The PDK used here is IHP SG13G2 with a modified .lib file: the timing, capacitance and power values were changed, while the .lef, .gds and wire RC files are unchanged. All results below are for the modified .lib, and differ from what the original PDK gives.

===== config.mk =====
export PLATFORM = ihp-sg13g2
export DESIGN_NAME = dmem_arbiter
export DESIGN_NICKNAME = d
export VERILOG_FILES = /design/src/rtl/dmem_arbiter.sv
export SDC_FILE = /design/constraint.sdc
export NUM_CORES = 1
export LEC_CHECK = 0
export ABC_AREA = 1
export BUFFER_PORTS_ARGS = -buffer_cell sg13g2_buf_1
export CORE_ASPECT_RATIO = 1.5
export CORE_MARGIN = 22
export CORE_UTILIZATION = 50
export CTS_CLUSTER_SIZE = 4
export DETAILED_ROUTE_END_ITERATION = 12
export GPL_TIMING_DRIVEN = 0
export LIB_FILES = /design/modified/sg13g2_stdcell_typ_1p20V_25C.lib
export PLACE_DENSITY = 0.83
export SLEW_MARGIN = 20
export SYNTH_ARGS = -nofsm -noshare
export SYNTH_HDL_FRONTEND = slang
export SYNTH_SLANG_ARGS = --single-unit

===== constraint.sdc =====
create_clock -name clk -period 6.1 [get_ports clk]
set_input_delay 0.305 -clock clk [delete_from_list [all_inputs] [get_ports clk]]
set_output_delay 0.305 -clock clk [all_outputs]
set_load 0.05 [all_outputs]

===== src/rtl/dmem_arbiter.sv =====
// rtl/dmem_arbiter.sv - two-master data memory arbiter (IDLE/ACCESS/ACK), one RAM access per grant.
// Optional round-robin tie-break on simultaneous requests: define DMEM_ARB_RR_EN.
module dmem_arbiter #(
    parameter int ADDR_W = 10,
    parameter int DATA_W = 32
) (
    input  logic              clk,
    input  logic              clr,
    input  logic              m0_req,
    input  logic              m0_we,
    input  logic [ADDR_W-1:0] m0_addr,
    input  logic [DATA_W-1:0] m0_wdata,
    output logic              m0_ack,
    input  logic              m1_req,
    input  logic              m1_we,
    input  logic [ADDR_W-1:0] m1_addr,
    input  logic [DATA_W-1:0] m1_wdata,
    output logic              m1_ack,
    output logic [DATA_W-1:0] rdata,
    output logic              ram_sel,
    output logic              ram_str,
    output logic              ram_ld,
    output logic [ADDR_W-1:0] ram_addr,
    output logic [DATA_W-1:0] ram_wdata,
    input  logic [DATA_W-1:0] ram_rdata,
    output logic              busy
);

    typedef enum logic [1:0] {IDLE, ACCESS, ACK} state_t;

    state_t              state, state_nx;
    logic                grant_id;
    logic                lat_id;
    logic                lat_we;
    logic [ADDR_W-1:0]   lat_addr;
    logic [DATA_W-1:0]   lat_wdata;
    logic                any_req;

    assign any_req = m0_req | m1_req;

`ifdef DMEM_ARB_RR_EN
    // Stores "m0 was granted last"; reset value 0 means m1 is treated as last, so m0 wins the first tie.
    logic last_m0;

    always_ff @(posedge clk or posedge clr) begin
        if (clr)
            last_m0 <= 1'b0;
        else if (state == IDLE && any_req)
            last_m0 <= ~grant_id;
    end

    always_comb begin
        if (m0_req && m1_req)
            grant_id = last_m0;
        else
            grant_id = ~m0_req;
    end
`else
    always_comb begin
        grant_id = ~m0_req;
    end
`endif

    always_ff @(posedge clk or posedge clr) begin
        if (clr)
            state <= IDLE;
        else
            state <= state_nx;
    end

    always_ff @(posedge clk or posedge clr) begin
        if (clr) begin
            lat_id    <= 1'b0;
            lat_we    <= 1'b0;
            lat_addr  <= '0;
            lat_wdata <= '0;
        end else if (state == IDLE && any_req) begin
            lat_id    <= grant_id;
            lat_we    <= grant_id ? m1_we    : m0_we;
            lat_addr  <= grant_id ? m1_addr  : m0_addr;
            lat_wdata <= grant_id ? m1_wdata : m0_wdata;
        end
    end

    always_ff @(posedge clk or posedge clr) begin
        if (clr)
            rdata <= '0;
        else if (state == ACCESS && !lat_we)
            rdata <= ram_rdata;
    end

    // Strobes decode from state and latched registers only, so clr removes them asynchronously.
    always_comb begin
        state_nx  = state;
        ram_sel   = 1'b0;
        ram_str   = 1'b0;
        ram_ld    = 1'b0;
        ram_addr  = '0;
        ram_wdata = '0;
        m0_ack    = 1'b0;
        m1_ack    = 1'b0;
        case (state)
            IDLE: begin
                if (any_req)
                    state_nx = ACCESS;
            end
            ACCESS: begin
                ram_sel   = 1'b1;
                ram_str   = lat_we;
                ram_ld    = ~lat_we;
                ram_addr  = lat_addr;
                ram_wdata = lat_wdata;
                state_nx  = ACK;
            end
            ACK: begin
                m0_ack   = ~lat_id;
                m1_ack   = lat_id;
                state_nx = IDLE;
            end
            default: state_nx = IDLE;
        endcase
    end

    assign busy = (state != IDLE);

endmodule


===== ihp-sg13g2_excerpts/config.mk =====
# From ihp-sg13g2/config.mk (excerpt)
# The design's config.mk overrides what is set with ?=.
export DONT_USE_CELLS += \
sg13g2_lgcp_1 \
sg13g2_sighold \
sg13g2_slgcp_1 \
sg13g2_dfrbp_2
export IO_PLACER_V ?= Metal2
export IO_PLACER_H ?= Metal3
export MIN_ROUTING_LAYER    ?= Metal2
export MAX_ROUTING_LAYER    ?= Metal5

===== ihp-sg13g2_excerpts/tech.lef =====
# From ihp-sg13g2/lef/sg13g2_tech.lef (excerpt)
LAYER Metal1
  TYPE ROUTING ;
  DIRECTION HORIZONTAL ;
  PITCH 0.42 ;
  WIDTH 0.16 ;
END Metal1
LAYER Metal2
  TYPE ROUTING ;
  DIRECTION VERTICAL ;
  PITCH 0.48 ;
  WIDTH 0.20 ;
END Metal2
LAYER Metal3
  TYPE ROUTING ;
  DIRECTION HORIZONTAL ;
  PITCH 0.42 ;
  WIDTH 0.20 ;
END Metal3
LAYER Metal4
  TYPE ROUTING ;
  DIRECTION VERTICAL ;
  PITCH 0.48 ;
  WIDTH 0.20 ;
END Metal4
LAYER Metal5
  TYPE ROUTING ;
  DIRECTION HORIZONTAL ;
  PITCH 0.42 ;
  WIDTH 0.20 ;
END Metal5
# From ihp-sg13g2/lef/sg13g2_stdcell.lef (excerpt)
SITE CoreSite
  CLASS CORE ;
  SIZE 0.48 BY 3.78 ;
END CoreSite

===== ihp-sg13g2_excerpts/setRC.tcl =====
# From ihp-sg13g2/setRC.tcl (excerpt)
# Resistance in kohm and capacitance in pF, per um of wire. Final timing uses extracted values instead.
set_layer_rc -layer Metal2 -resistance 2.53519E-03 -capacitance 1.69121E-04
set_layer_rc -layer Metal3 -resistance 1.54329E-03 -capacitance 1.82832E-04
set_layer_rc -layer Metal4 -resistance 6.31424E-04 -capacitance 1.66454E-04
set_layer_rc -layer Metal5 -resistance 6.84051E-04 -capacitance 8.57431E-05
set_wire_rc -signal -resistance 2.07259E-03 -capacitance 1.73072E-04
set_wire_rc -clock -resistance 2.48603E-03 -capacitance 1.44812E-04

===== ihp-sg13g2_excerpts/modified/cells.lib =====
/* modified .lib: these are not the original PDK's values */
/* An excerpt, not the whole library; the values are the modified ones that the flow read. Cells:
   for some kinds of gate, the type with the most instances after synthesis (run 1). It also covers
   part of the worst setup path after layout (run 1). Some of that path's arcs have their delay
   table, with only the index points near the path's slews and loads. Further tables are examples,
   with their first few index points only. Other cells, attributes and tables are omitted. */
/* /design/modified/sg13g2_stdcell_typ_1p20V_25C.lib (modified) */
library (sg13g2_stdcell_typ_1p20V_25C) {
  delay_model : table_lookup;
  capacitive_load_unit (1,pf);
  leakage_power_unit : "1pW";
  time_unit : "1ns";
  voltage_unit : "1V";
  nom_voltage : 1.2;
  power_lut_template (POWER_7x7ds1) {
    variable_1 : input_transition_time;
    variable_2 : total_output_net_capacitance;
  }
  lu_table_template (TIMING_DELAY_7x7ds1) {
    variable_1 : input_net_transition;
    variable_2 : total_output_net_capacitance;
  }
  power_lut_template (passive_POWER_7x1ds1) {
    variable_1 : input_transition_time;
  }
  cell (sg13g2_and2_1) {
    area : 9.072;
    cell_leakage_power : 372.923;
    pin (X) {
      direction : "output";
      function : "(A*B)";
      timing () {
        related_pin : "A";
        timing_sense : positive_unate;
        timing_type : combinational;
        cell_rise (TIMING_DELAY_7x7ds1) {
          index_1 ("0.0186, 0.0966, 0.174");
          index_2 ("0.001, 0.0234, 0.039");
          values ( \
            "0.0656345, 0.133731, 0.176997", \
            "0.0975023, 0.166563, 0.209753", \
            "0.118415, 0.188293, 0.231708" \
          );
        }
      }
    }
    pin (A) {
      direction : "input";
      capacitance : 0.00239001;
    }
    pin (B) {
      direction : "input";
      capacitance : 0.00238395;
    }
  }
  cell (sg13g2_buf_1) {
    area : 7.2576;
    pin (X) {
      direction : "output";
      function : "A";
      timing () {
        related_pin : "A";
        timing_sense : positive_unate;
        timing_type : combinational;
        cell_fall (TIMING_DELAY_7x7ds1) {
          index_1 ("0.0186, 0.0966");
          index_2 ("0.039, 0.0648");
          values ( \
            "0.131352, 0.184155", \
            "0.162918, 0.215763" \
          );
        }
      }
    }
    pin (A) {
      direction : "input";
      capacitance : 0.00174281;
    }
  }
  cell (sg13g2_buf_2) {
    area : 9.072;
    cell_leakage_power : 306.811;
    pin (X) {
      direction : "output";
      function : "A";
      timing () {
        related_pin : "A";
        timing_sense : positive_unate;
        timing_type : combinational;
        cell_rise (TIMING_DELAY_7x7ds1) {
          index_1 ("0.0186, 0.0966");
          index_2 ("0.001, 0.0468");
          values ( \
            "0.0515828, 0.116106", \
            "0.0860277, 0.151545" \
          );
        }
      }
    }
    pin (A) {
      direction : "input";
      capacitance : 0.00201683;
    }
  }
  cell (sg13g2_dfrbpq_1) {
    area : 48.9888;
    cell_leakage_power : 1291.61;
    pin (Q) {
      direction : "output";
      function : "IQ";
      timing () {
        related_pin : "CLK";
        timing_sense : non_unate;
        timing_type : rising_edge;
        cell_rise (TIMING_DELAY_7x7ds1) {
          index_1 ("0.0186, 0.0966");
          index_2 ("0.001, 0.0234");
          values ( \
            "0.221963, 0.31461", \
            "0.275314, 0.368777" \
          );
        }
      }
    }
    pin (CLK) {
      direction : "input";
      capacitance : 0.00213265;
      internal_power () {
        rise_power (passive_POWER_7x1ds1) {
          index_1 ("0.0186, 0.0966, 0.174");
          values ( \
            "0.0197738, 0.0190823, 0.0191296" \
          );
        }
      }
    }
    pin (D) {
      direction : "input";
      capacitance : 0.00109311;
    }
    pin (RESET_B) {
      direction : "input";
      capacitance : 0.00391673;
    }
    ff (IQ,IQN) {
      clear : "RESET_B'";
      clocked_on : "CLK";
      next_state : "D";
    }
  }
  cell (sg13g2_inv_1) {
    area : 5.4432;
    cell_leakage_power : 108.996;
    pin (Y) {
      direction : "output";
      function : "!(A)";
      timing () {
        related_pin : "A";
        timing_sense : negative_unate;
        timing_type : combinational;
        cell_fall (TIMING_DELAY_7x7ds1) {
          index_1 ("0.0966, 0.174, 0.3294");
          index_2 ("0.001, 0.0234, 0.039");
          values ( \
            "0.0674631, 0.200345, 0.264319", \
            "0.0856916, 0.258221, 0.333492", \
            "0.108746, 0.344828, 0.441929" \
          );
        }
      }
    }
    pin (A) {
      direction : "input";
      capacitance : 0.00246601;
    }
  }
  cell (sg13g2_nand2_1) {
    area : 7.2576;
    cell_leakage_power : 221.8;
    pin (Y) {
      direction : "output";
      function : "!(A*B)";
      timing () {
        related_pin : "A";
        timing_sense : negative_unate;
        timing_type : combinational;
        cell_rise (TIMING_DELAY_7x7ds1) {
          index_1 ("0.0186, 0.0966");
          index_2 ("0.001, 0.0234");
          values ( \
            "0.0379391, 0.145057", \
            "0.0729884, 0.216287" \
          );
        }
      }
    }
    pin (A) {
      direction : "input";
      capacitance : 0.00222217;
    }
    pin (B) {
      direction : "input";
      capacitance : 0.00229315;
    }
  }
  cell (sg13g2_nor2b_1) {
    area : 9.072;
    cell_leakage_power : 211.018;
    pin (Y) {
      direction : "output";
      function : "!(A+!B_N)";
      timing () {
        related_pin : "A";
        timing_sense : negative_unate;
        timing_type : combinational;
        cell_fall (TIMING_DELAY_7x7ds1) {
          index_1 ("0.0186, 0.0966, 0.174");
          index_2 ("0.001, 0.0234");
          values ( \
            "0.0233954, 0.0788724", \
            "0.0460947, 0.128173", \
            "0.058295, 0.164941" \
          );
        }
      }
      internal_power () {
        related_pin : "B_N";
        rise_power (POWER_7x7ds1) {
          index_1 ("0.0186, 0.0966, 0.174");
          index_2 ("0.001, 0.0234");
          values ( \
            "0.00471511, 0.00489586", \
            "0.00460744, 0.0048388", \
            "0.0045714, 0.0047839" \
          );
        }
      }
    }
    pin (A) {
      direction : "input";
      capacitance : 0.00266037;
    }
    pin (B_N) {
      direction : "input";
      capacitance : 0.002062;
    }
  }
  cell (sg13g2_o21ai_1) {
    area : 9.072;
    cell_leakage_power : 279.874;
    pin (Y) {
      direction : "output";
      function : "!((A1+A2)*B1)";
      timing () {
        related_pin : "A1";
        timing_sense : negative_unate;
        timing_type : combinational;
        cell_rise (TIMING_DELAY_7x7ds1) {
          index_1 ("0.0186, 0.0966, 0.174");
          index_2 ("0.001, 0.0234");
          values ( \
            "0.0588205, 0.196792", \
            "0.0839065, 0.225308", \
            "0.100218, 0.249713" \
          );
        }
      }
      internal_power () {
        related_pin : "B1";
        rise_power (POWER_7x7ds1) {
          index_1 ("0.0186, 0.0966");
          index_2 ("0.001, 0.0234");
          values ( \
            "0.00193328, 0.00251954", \
            "0.0017582, 0.0022501" \
          );
        }
      }
    }
    pin (A1) {
      direction : "input";
      capacitance : 0.00262981;
    }
    pin (A2) {
      direction : "input";
      capacitance : 0.00260567;
    }
    pin (B1) {
      direction : "input";
      capacitance : 0.00250351;
    }
  }
  cell (sg13g2_or2_1) {
    area : 9.072;
    cell_leakage_power : 233.237;
    pin (X) {
      direction : "output";
      function : "(A+B)";
      timing () {
        related_pin : "A";
        timing_sense : positive_unate;
        timing_type : combinational;
        cell_rise (TIMING_DELAY_7x7ds1) {
          index_1 ("0.0186, 0.0966, 0.174");
          index_2 ("0.001, 0.0234");
          values ( \
            "0.0546757, 0.118671", \
            "0.0907245, 0.155227", \
            "0.113972, 0.179318" \
          );
        }
      }
    }
    pin (A) {
      direction : "input";
      capacitance : 0.00172812;
    }
    pin (B) {
      direction : "input";
      capacitance : 0.00160798;
    }
  }
}

(results with the modified .lib)
The excerpt's cells in the synthesized netlist (run 1) --
Instances and area:
- o21ai_1 | count 89, area 807.4 um^2
- nor2b_1 | count 86, area 780.2 um^2
- dfrbpq_1 | count 78, area 3821.1 um^2
- and2_1 | count 43, area 390.1 um^2
- buf_2 | count 17, area 154.2 um^2
- buf_1 | count 17, area 123.4 um^2
- inv_1 | count 5, area 27.2 um^2
- or2_1 | count 1, area 9.1 um^2
- nand2_1 | count 1, area 7.3 um^2
- other types (10) | count 156, area 1623.9 um^2
- total | count 493, area 7743.9 um^2

Cell delays on the worst setup path of the routed design (run 1) --
With extracted wires. A load is pins plus wire; the timer also models wire resistance, so a delay can differ from the table's value at that load.
Launch: kind register -> output, launch clock arrival 0.2336 ns
Arc by arc:
- dfrbpq_1 | timing arc CLK -> Q, transitions rise -> rise, input wire delay 0.0000 ns, input transition 0.0225 ns, output load 0.0036 pF, arc delay 0.2355 ns, arrival at the output 0.4691 ns
- buf_4 | timing arc A -> X, transitions rise -> rise, input wire delay 0.0000 ns, input transition 0.0378 ns, output load 0.0097 pF, arc delay 0.0812 ns, arrival at the output 0.5502 ns
- buf_1 | timing arc A -> X, transitions rise -> rise, input wire delay 0.0001 ns, input transition 0.0256 ns, output load 0.0342 pF, arc delay 0.1365 ns, arrival at the output 0.6868 ns
- inv_1 | timing arc A -> Y, transitions rise -> fall, input wire delay 0.0005 ns, input transition 0.1334 ns, output load 0.0069 pF, arc delay 0.1158 ns, arrival at the output 0.8032 ns
- nand2_1 | timing arc A -> Y, transitions fall -> rise, input wire delay 0.0000 ns, input transition 0.0792 ns, output load 0.0044 pF, arc delay 0.0858 ns, arrival at the output 0.8890 ns
- buf_2 | timing arc A -> X, transitions rise -> rise, input wire delay 0.0000 ns, input transition 0.0657 ns, output load 0.0096 pF, arc delay 0.0845 ns, arrival at the output 0.9736 ns
- buf_1 | timing arc A -> X, transitions rise -> rise, input wire delay 0.0001 ns, input transition 0.0298 ns, output load 0.0496 pF, arc delay 0.1773 ns, arrival at the output 1.1510 ns
- buf_4 | timing arc A -> X, transitions rise -> rise, input wire delay 0.0009 ns, input transition 0.1899 ns, output load 0.0118 pF, arc delay 0.1434 ns, arrival at the output 1.2953 ns
- buf_1 | timing arc A -> X, transitions rise -> rise, input wire delay 0.0001 ns, input transition 0.0342 ns, output load 0.0349 pF, arc delay 0.1416 ns, arrival at the output 1.4370 ns
- nor2b_1 | timing arc A -> Y, transitions rise -> fall, input wire delay 0.0004 ns, input transition 0.1359 ns, output load 0.0062 pF, arc delay 0.0742 ns, arrival at the output 1.5117 ns
- buf_1 | timing arc A -> X, transitions fall -> fall, input wire delay 0.0001 ns, input transition 0.0496 ns, output load 0.0577 pF, arc delay 0.1811 ns, arrival at the output 1.6928 ns
At the end point: arrival 1.6943 ns, data required time 5.7950 ns, path slack 4.1007 ns

(results with the modified .lib)
==> results of run 1 <==
## where the power goes
part,total [mW],switching (mW),internal (mW)
logic,1.19,0.700,0.494
clock network,0.775,0.136,0.639
registers,1.91,0.0724,1.84
total,3.88,0.908,2.97
## worst paths after layout
check / start / endpoint / slack, ns / depth (start not counted)
max: state[1] / ram_addr[8] / 4.10 / 10
min: ram_rdata[3] / rdata[3] / 0.29 / 3
max reg2reg: state[1] / rdata[31] / 4.76 / 7
min reg2reg: lat_addr[0] / lat_addr[0] / 0.35 / 2
max in group asynchronous: clr / lat_wdata[4] / 5.09 / 5
min in group asynchronous: clr / lat_wdata[8] / 0.58 / 3
## layout make-up
type	instances	area [sq um]	area share, %
Buffer	45	495	4.79
Clock buffer	17	749	7.24
Clock inverter	2	10.9	0.105
Inverter	6	45.4	0.438
Multi-Input combinational cell	364	3380	32.7
Sequential cell	78	3820	36.9
Timing Repair Buffer	254	1840	17.8
## through the flow
stage	power (mW)	hold WS [ns]	util [%]	setup WS, ns	cell area [sq um]
finish	3.88	0.287	67.6	4.10	10300
global route	4.01	0.279	67.6	3.91	10300
CTS	3.90	0.273	67.6	4.07	10300
detailed placement	3.12	0.350	62.6	4.35	9590
global placement	3.03	0.345	60.0	2.70	9200
floorplan	2.76	0.333	-	3.61	7740
## cell families after synthesis
group / share of synthesized area [%]
AND/OR/NAND/NOR: 33.2
buffers and inverters: 6.98
AO/OA/AOI/OAI: 10.4
flip-flops: 49.3
## worst reg2reg max path, stage by stage, from the launching register on
cell and delay, ns:
dfrbpq_1 0.23, buf_4 0.07, buf_1 0.12, nor3_2 0.27
buf_8 0.14, buf_1 0.19, nor2_2 0.08, nor2_2 0.07
## layer usage
| metal | wire length (microns) | global-route usage (%) | part of all wire [%] | vias to the layer above |
|---|---|---|---|---|
| Metal5 | 4 | 0 | 0.019 | - |
| Metal4 | 530 | 0.388 | 2.6 | 2 |
| Metal3 | 8530 | 14.2 | 41 | 82 |
| Metal2 | 11700 | 27.3 | 56 | 1846 |
| Metal1 | - | - | - | 2232 |
## sequential cells by signal (all words and copies together) (netlist names)
signal	cells
lat_addr	10
lat_id	1
lat_wdata	32
lat_we	1
rdata	32
state	2
## layout by cell type (no fill, tap or decap), drive strengths merged
cell type / instances
nor2b: 86
o21ai: 89
nor2: 109
nand2: 1
inv: 8
and3: 1
and2: 43
or2: 1
dfrbpq: 78
nor3: 2
nor4: 32
buf: 316
==> out/qor.csv, run 1 <==
metric,value,unit
result of the run,"complete, but fails checks",
cell with the most instances after synthesis,o21ai_1,
share of cells above drive strength 1,13.7,%
Cells after DPL,747,
Total GRT Usage,10.0,%
Routed Antenna Nets,0,
Clock transition at path regs,0.02,ns
final max-slew violation count,0,
Inserted Clock Buffers,17,
Power Dens Cells,375,nW/um^2
"Arr. time, crit path",1.69,ns
core area,15300,sq um
Mapped Cells,493,
Starting DRT DRC Count,245,
Worst Hold Class,input port to register,
CP max stage delay,0.24,ns
sequential-to-total area share from yosys stat,49.3,%
largest area contributor in the netlist,dfrbpq_1,
Crit-path slowest cell,dfrbpq_1,
dominant synthesized flop cell,dfrbpq_1,
maximum vdd drop,3.43,mV
Mapped Avg Cell Area,15.7,sq um
synthesized area,7740,sq um
CP dominant cell by count,buf_1,
P_leak,783,nW
chip width,146,microns
postcts setup bufs,0,
CTS Buffer Depth,2,
final wirelength,20800,microns
Post-synth top cells,"o21ai_1 (89), nor2b_1 (86), dfrbpq_1 (78)",
Tmin final,2.00,ns
die area,28600,sq um
root buf cell,buf_8,
Max Clk Rate,0.500,GHz
clk_skew,0.00383,ns
RD Place Congestion,0.634,
"top cells by area, synth","dfrbpq_1 (49%), o21ai_1 (10%), nor2b_1 (10%), nor2_2 (8.2%), and2_1 (5.0%)",
post-synthesis cell type count,19,
Area Growth Syn to Fin,33.6,%
Setup Crit Path Kind,register to output pin,
CP startpoint kind,register,
Hold Fails Final Rpt,0,
grt ovf,0,
cts repair resizes,0,
"Cell Count, Final, Fillers Out",766,
hpwl dp,17600,microns
CTS tree,done,
post-route DRC violation count,0,
Antenna diodes,0,
fin nets,888,
setup violators final,0,
Tap Count,0,
crit end category,output pin,
Post-CTS Hold Fix Bufs,0,
worst slew pin tran,0.273,ns
post-synth top area share,49.3,%
DR WL/cell,27.1,microns
Initial Utilization,50.6,%
Seq cells post-synth,78,
max-fanout violation count,1,
initial antenna violation count,0,
number of H-tree levels,4,
row count,40,
syn nets,615,
Setup TNS,0,ns
# Max-Cap Violations,0,
I/O Buffers,200,
"Critical Path, Cell by Cell",buf_4 > buf_1 > inv_1 > nand2_1 > buf_2 > buf_1 > buf_4 > buf_1 > nor2b_1 > buf_1,
largest net degree at the start of global routing,17,
drt pass-1 iters,4,
CP Data Required Time,5.79,ns
"Buf+Inv Stages, Crit Path",8,
via count,4162,
vias in the first global route,4301,
"CP delay by family, top",buffers and inverters,
crit share post-route,32.8,%
first-pass GRT wire length,31500,microns
number of clock sinks,78,
failing checks,fanout limit,
Chip Height,196,microns
Vias/cell,5.43,
fill count,806,
YS warnings,1,
worst-path fanout max,8,
relative max-transition margin,89.1,%
count of boundary I/O pins,202,
clock latency on the worst-skew pair,0.23,ns
RSZ-0062 raised after global routing,false,
No activity file was read; power rests on OpenSTA's default activity.
==> run 2, diff against run 1 <==
--- a/config.mk
+++ b/config.mk
@@ -9,12 +9,12 @@
 export BUFFER_PORTS_ARGS = -buffer_cell sg13g2_buf_1
 export CORE_ASPECT_RATIO = 1.5
 export CORE_MARGIN = 22
-export CORE_UTILIZATION = 50
+export CORE_UTILIZATION = 45
 export CTS_CLUSTER_SIZE = 4
 export DETAILED_ROUTE_END_ITERATION = 12
 export GPL_TIMING_DRIVEN = 0
 export LIB_FILES = /design/modified/sg13g2_stdcell_typ_1p20V_25C.lib
-export PLACE_DENSITY = 0.83
+export PLACE_DENSITY = 0.79
 export SLEW_MARGIN = 20
 export SYNTH_ARGS = -nofsm -noshare
 export SYNTH_HDL_FRONTEND = slang
==> constraint.sdc (replaced) <==
create_clock -name clk -period 1.63 [get_ports clk]
set_input_delay 0.0815 -clock clk [delete_from_list [all_inputs] [get_ports clk]]
set_output_delay 0.0815 -clock clk [all_outputs]
set_load 0.05 [all_outputs]
(results with the modified .lib)
==> run 2 against run 1 <==
The run still ends with fanout limit unresolved. Setup slack worse by 4.0 ns. Sequential cell count unchanged. Clock power rose to 3.8 times the previous value. Final cell count down 0.13%. Die area up 8.1%. Core utilization down 4.6 points. Clock skew up 0.0019 ns. Design area up 2.9%. Via count up 1.3%. Combinational power rose to 4.1 times the previous value. Critical endpoint is now ram_ld.
==> out/qor.csv, run 2 (same netlist as run 1, synthesis figures left out) <==
metric,value,unit
result of the run,"complete, but fails checks",
failing checks,fanout limit,
post-route DRC violation count,0,
clk_skew,0.00577,ns
hpwl dp,17800,microns
number of H-tree levels,4,
grt ovf,0,
core area,16900,sq um
Power Dens Cells,1400,nW/um^2
worst slew pin tran,0.276,ns
drt pass-1 iters,4,
"commonest non-fill, non-tap cell in the layout",buf_1,
Tmin final,1.50,ns
relative max-transition margin,89.0,%
largest net degree at the start of global routing,17,
"commonest cells after routing, fill and taps aside","buf_1 (231), o21ai_1 (89), nor2b_1 (81), dfrbpq_1 (78), nor2_2 (58)",
share of cells above drive strength 1,19.6,%
I/O Buffers,200,
Setup Crit Path Kind,register to output pin,
Inserted Clock Buffers,17,
"Arr. time, crit path",1.42,ns
Post-CTS Hold Fix Bufs,0,
Chip Height,205,microns
CTS Buffer Depth,2,
crit share post-route,92.2,%
fin nets,887,
Hold Fails Final Rpt,0,
FF-to-FF setup slack,0.31,ns
P_leak,972,nW
crit end category,output pin,
Largest regs,"lat_wdata x32, rdata x32, lat_addr x10",
clock latency on the worst-skew pair,0.23,ns
number of clock sinks,78,
setup violators final,0,
Clock transition at path regs,0.02,ns
Setup TNS,0,ns
DR WL/cell,27.8,microns
Area Growth Syn to Fin,37.6,%
RSZ-0062 raised after global routing,true,
final max-slew violation count,0,
CP startpoint kind,register,
Tap Count,0,
Vias/cell,5.51,
initial antenna violation count,0,
chip width,151,microns
Routed Antenna Nets,0,
vias in the first global route,4317,
Antenna diodes,0,
Worst Hold Class,input port to register,
CP Data Required Time,1.55,ns
row count,42,
root buf cell,buf_8,
CTS tree,done,
count of boundary I/O pins,202,
max-fanout violation count,1,
maximum vdd drop,18.3,mV
final wirelength,21200,microns
Initial Utilization,45.8,%
# Max-Cap Violations,0,
Starting DRT DRC Count,179,
Max Clk Rate,0.665,GHz
first-pass GRT wire length,31200,microns
via count,4215,
die area,30900,sq um
Total GRT Usage,9.32,%
worst-path fanout max,8,
Final Power,14.9,mW
RD Place Congestion,0.601,
==> run 2: timing repair <==
item | in CTS | in global routing
setup buffers | 0 | 0
setup endpoints to repair | 32 | 34
pin swaps | 0 | 0
gates resized for setup | 26 | 52
==> run 2: through the flow <==
stage	util, %	setup slack, ns	area [sq um]	hold WS [ns]	std cells
5_1_grt	63.0	-0.0250	10700	0.0471	765
2_1_floorplan	-	0.283	7750	0.238	493
4_1_cts	61.3	0.00196	10400	0.0490	762
6_report	63.0	0.127	10700	0.0685	765
3_5_place_dp	56.5	0.126	9560	0.303	743
3_3_place_gp	54.4	-0.230	9200	0.299	693
==> run 2: worst max-delay path: stages, from the launching register on <==
cell	delay (ns)
dfrbpq_1	0.23
buf_4	0.07
buf_2	0.10
nor3_2	0.26
buf_8	0.14
buf_1	0.19
buf_2	0.19
==> run 2: final timing paths <==
kind / endpoint / cells past startpoint / from
max in group asynchronous: lat_wdata[23] / 5 / clr
worst min register to register: lat_addr[4] / 2 / lat_addr[4]
worst min-delay path: rdata[3] / 3 / ram_rdata[3]
worst max register to register: rdata[0] / 7 / state[1]
min in group asynchronous: lat_wdata[7] / 3 / clr
worst max-delay path: ram_ld / 6 / state[1]
==> run 2: area by class of cell <==
class | instances | area (sq um)
fillers | 912 | 6270
flip-flops and latches | 78 | 3820
multi-input cells | 364 | 3400
repair buffers | 253 | 2130
clock buffers | 17 | 749
plain buffers | 45 | 495
inverters | 6 | 47.2
clock inverters | 2 | 10.9
==> run 2: power by group <==
part | internal (mW) | switching, mW
logic | 2.21 | 2.67
registers | 6.87 | 0.271
clock network | 2.39 | 0.517
==> run 2: metal layers <==
layer / global-route usage (%) / wire length (microns) / vias up
Metal5: 0 / 0 / -
Metal4: 0.0148 / 490 / 0
Metal3: 13.8 / 8810 / 81
Metal2: 24.6 / 11900 / 1911
Metal1: - / - / 2223
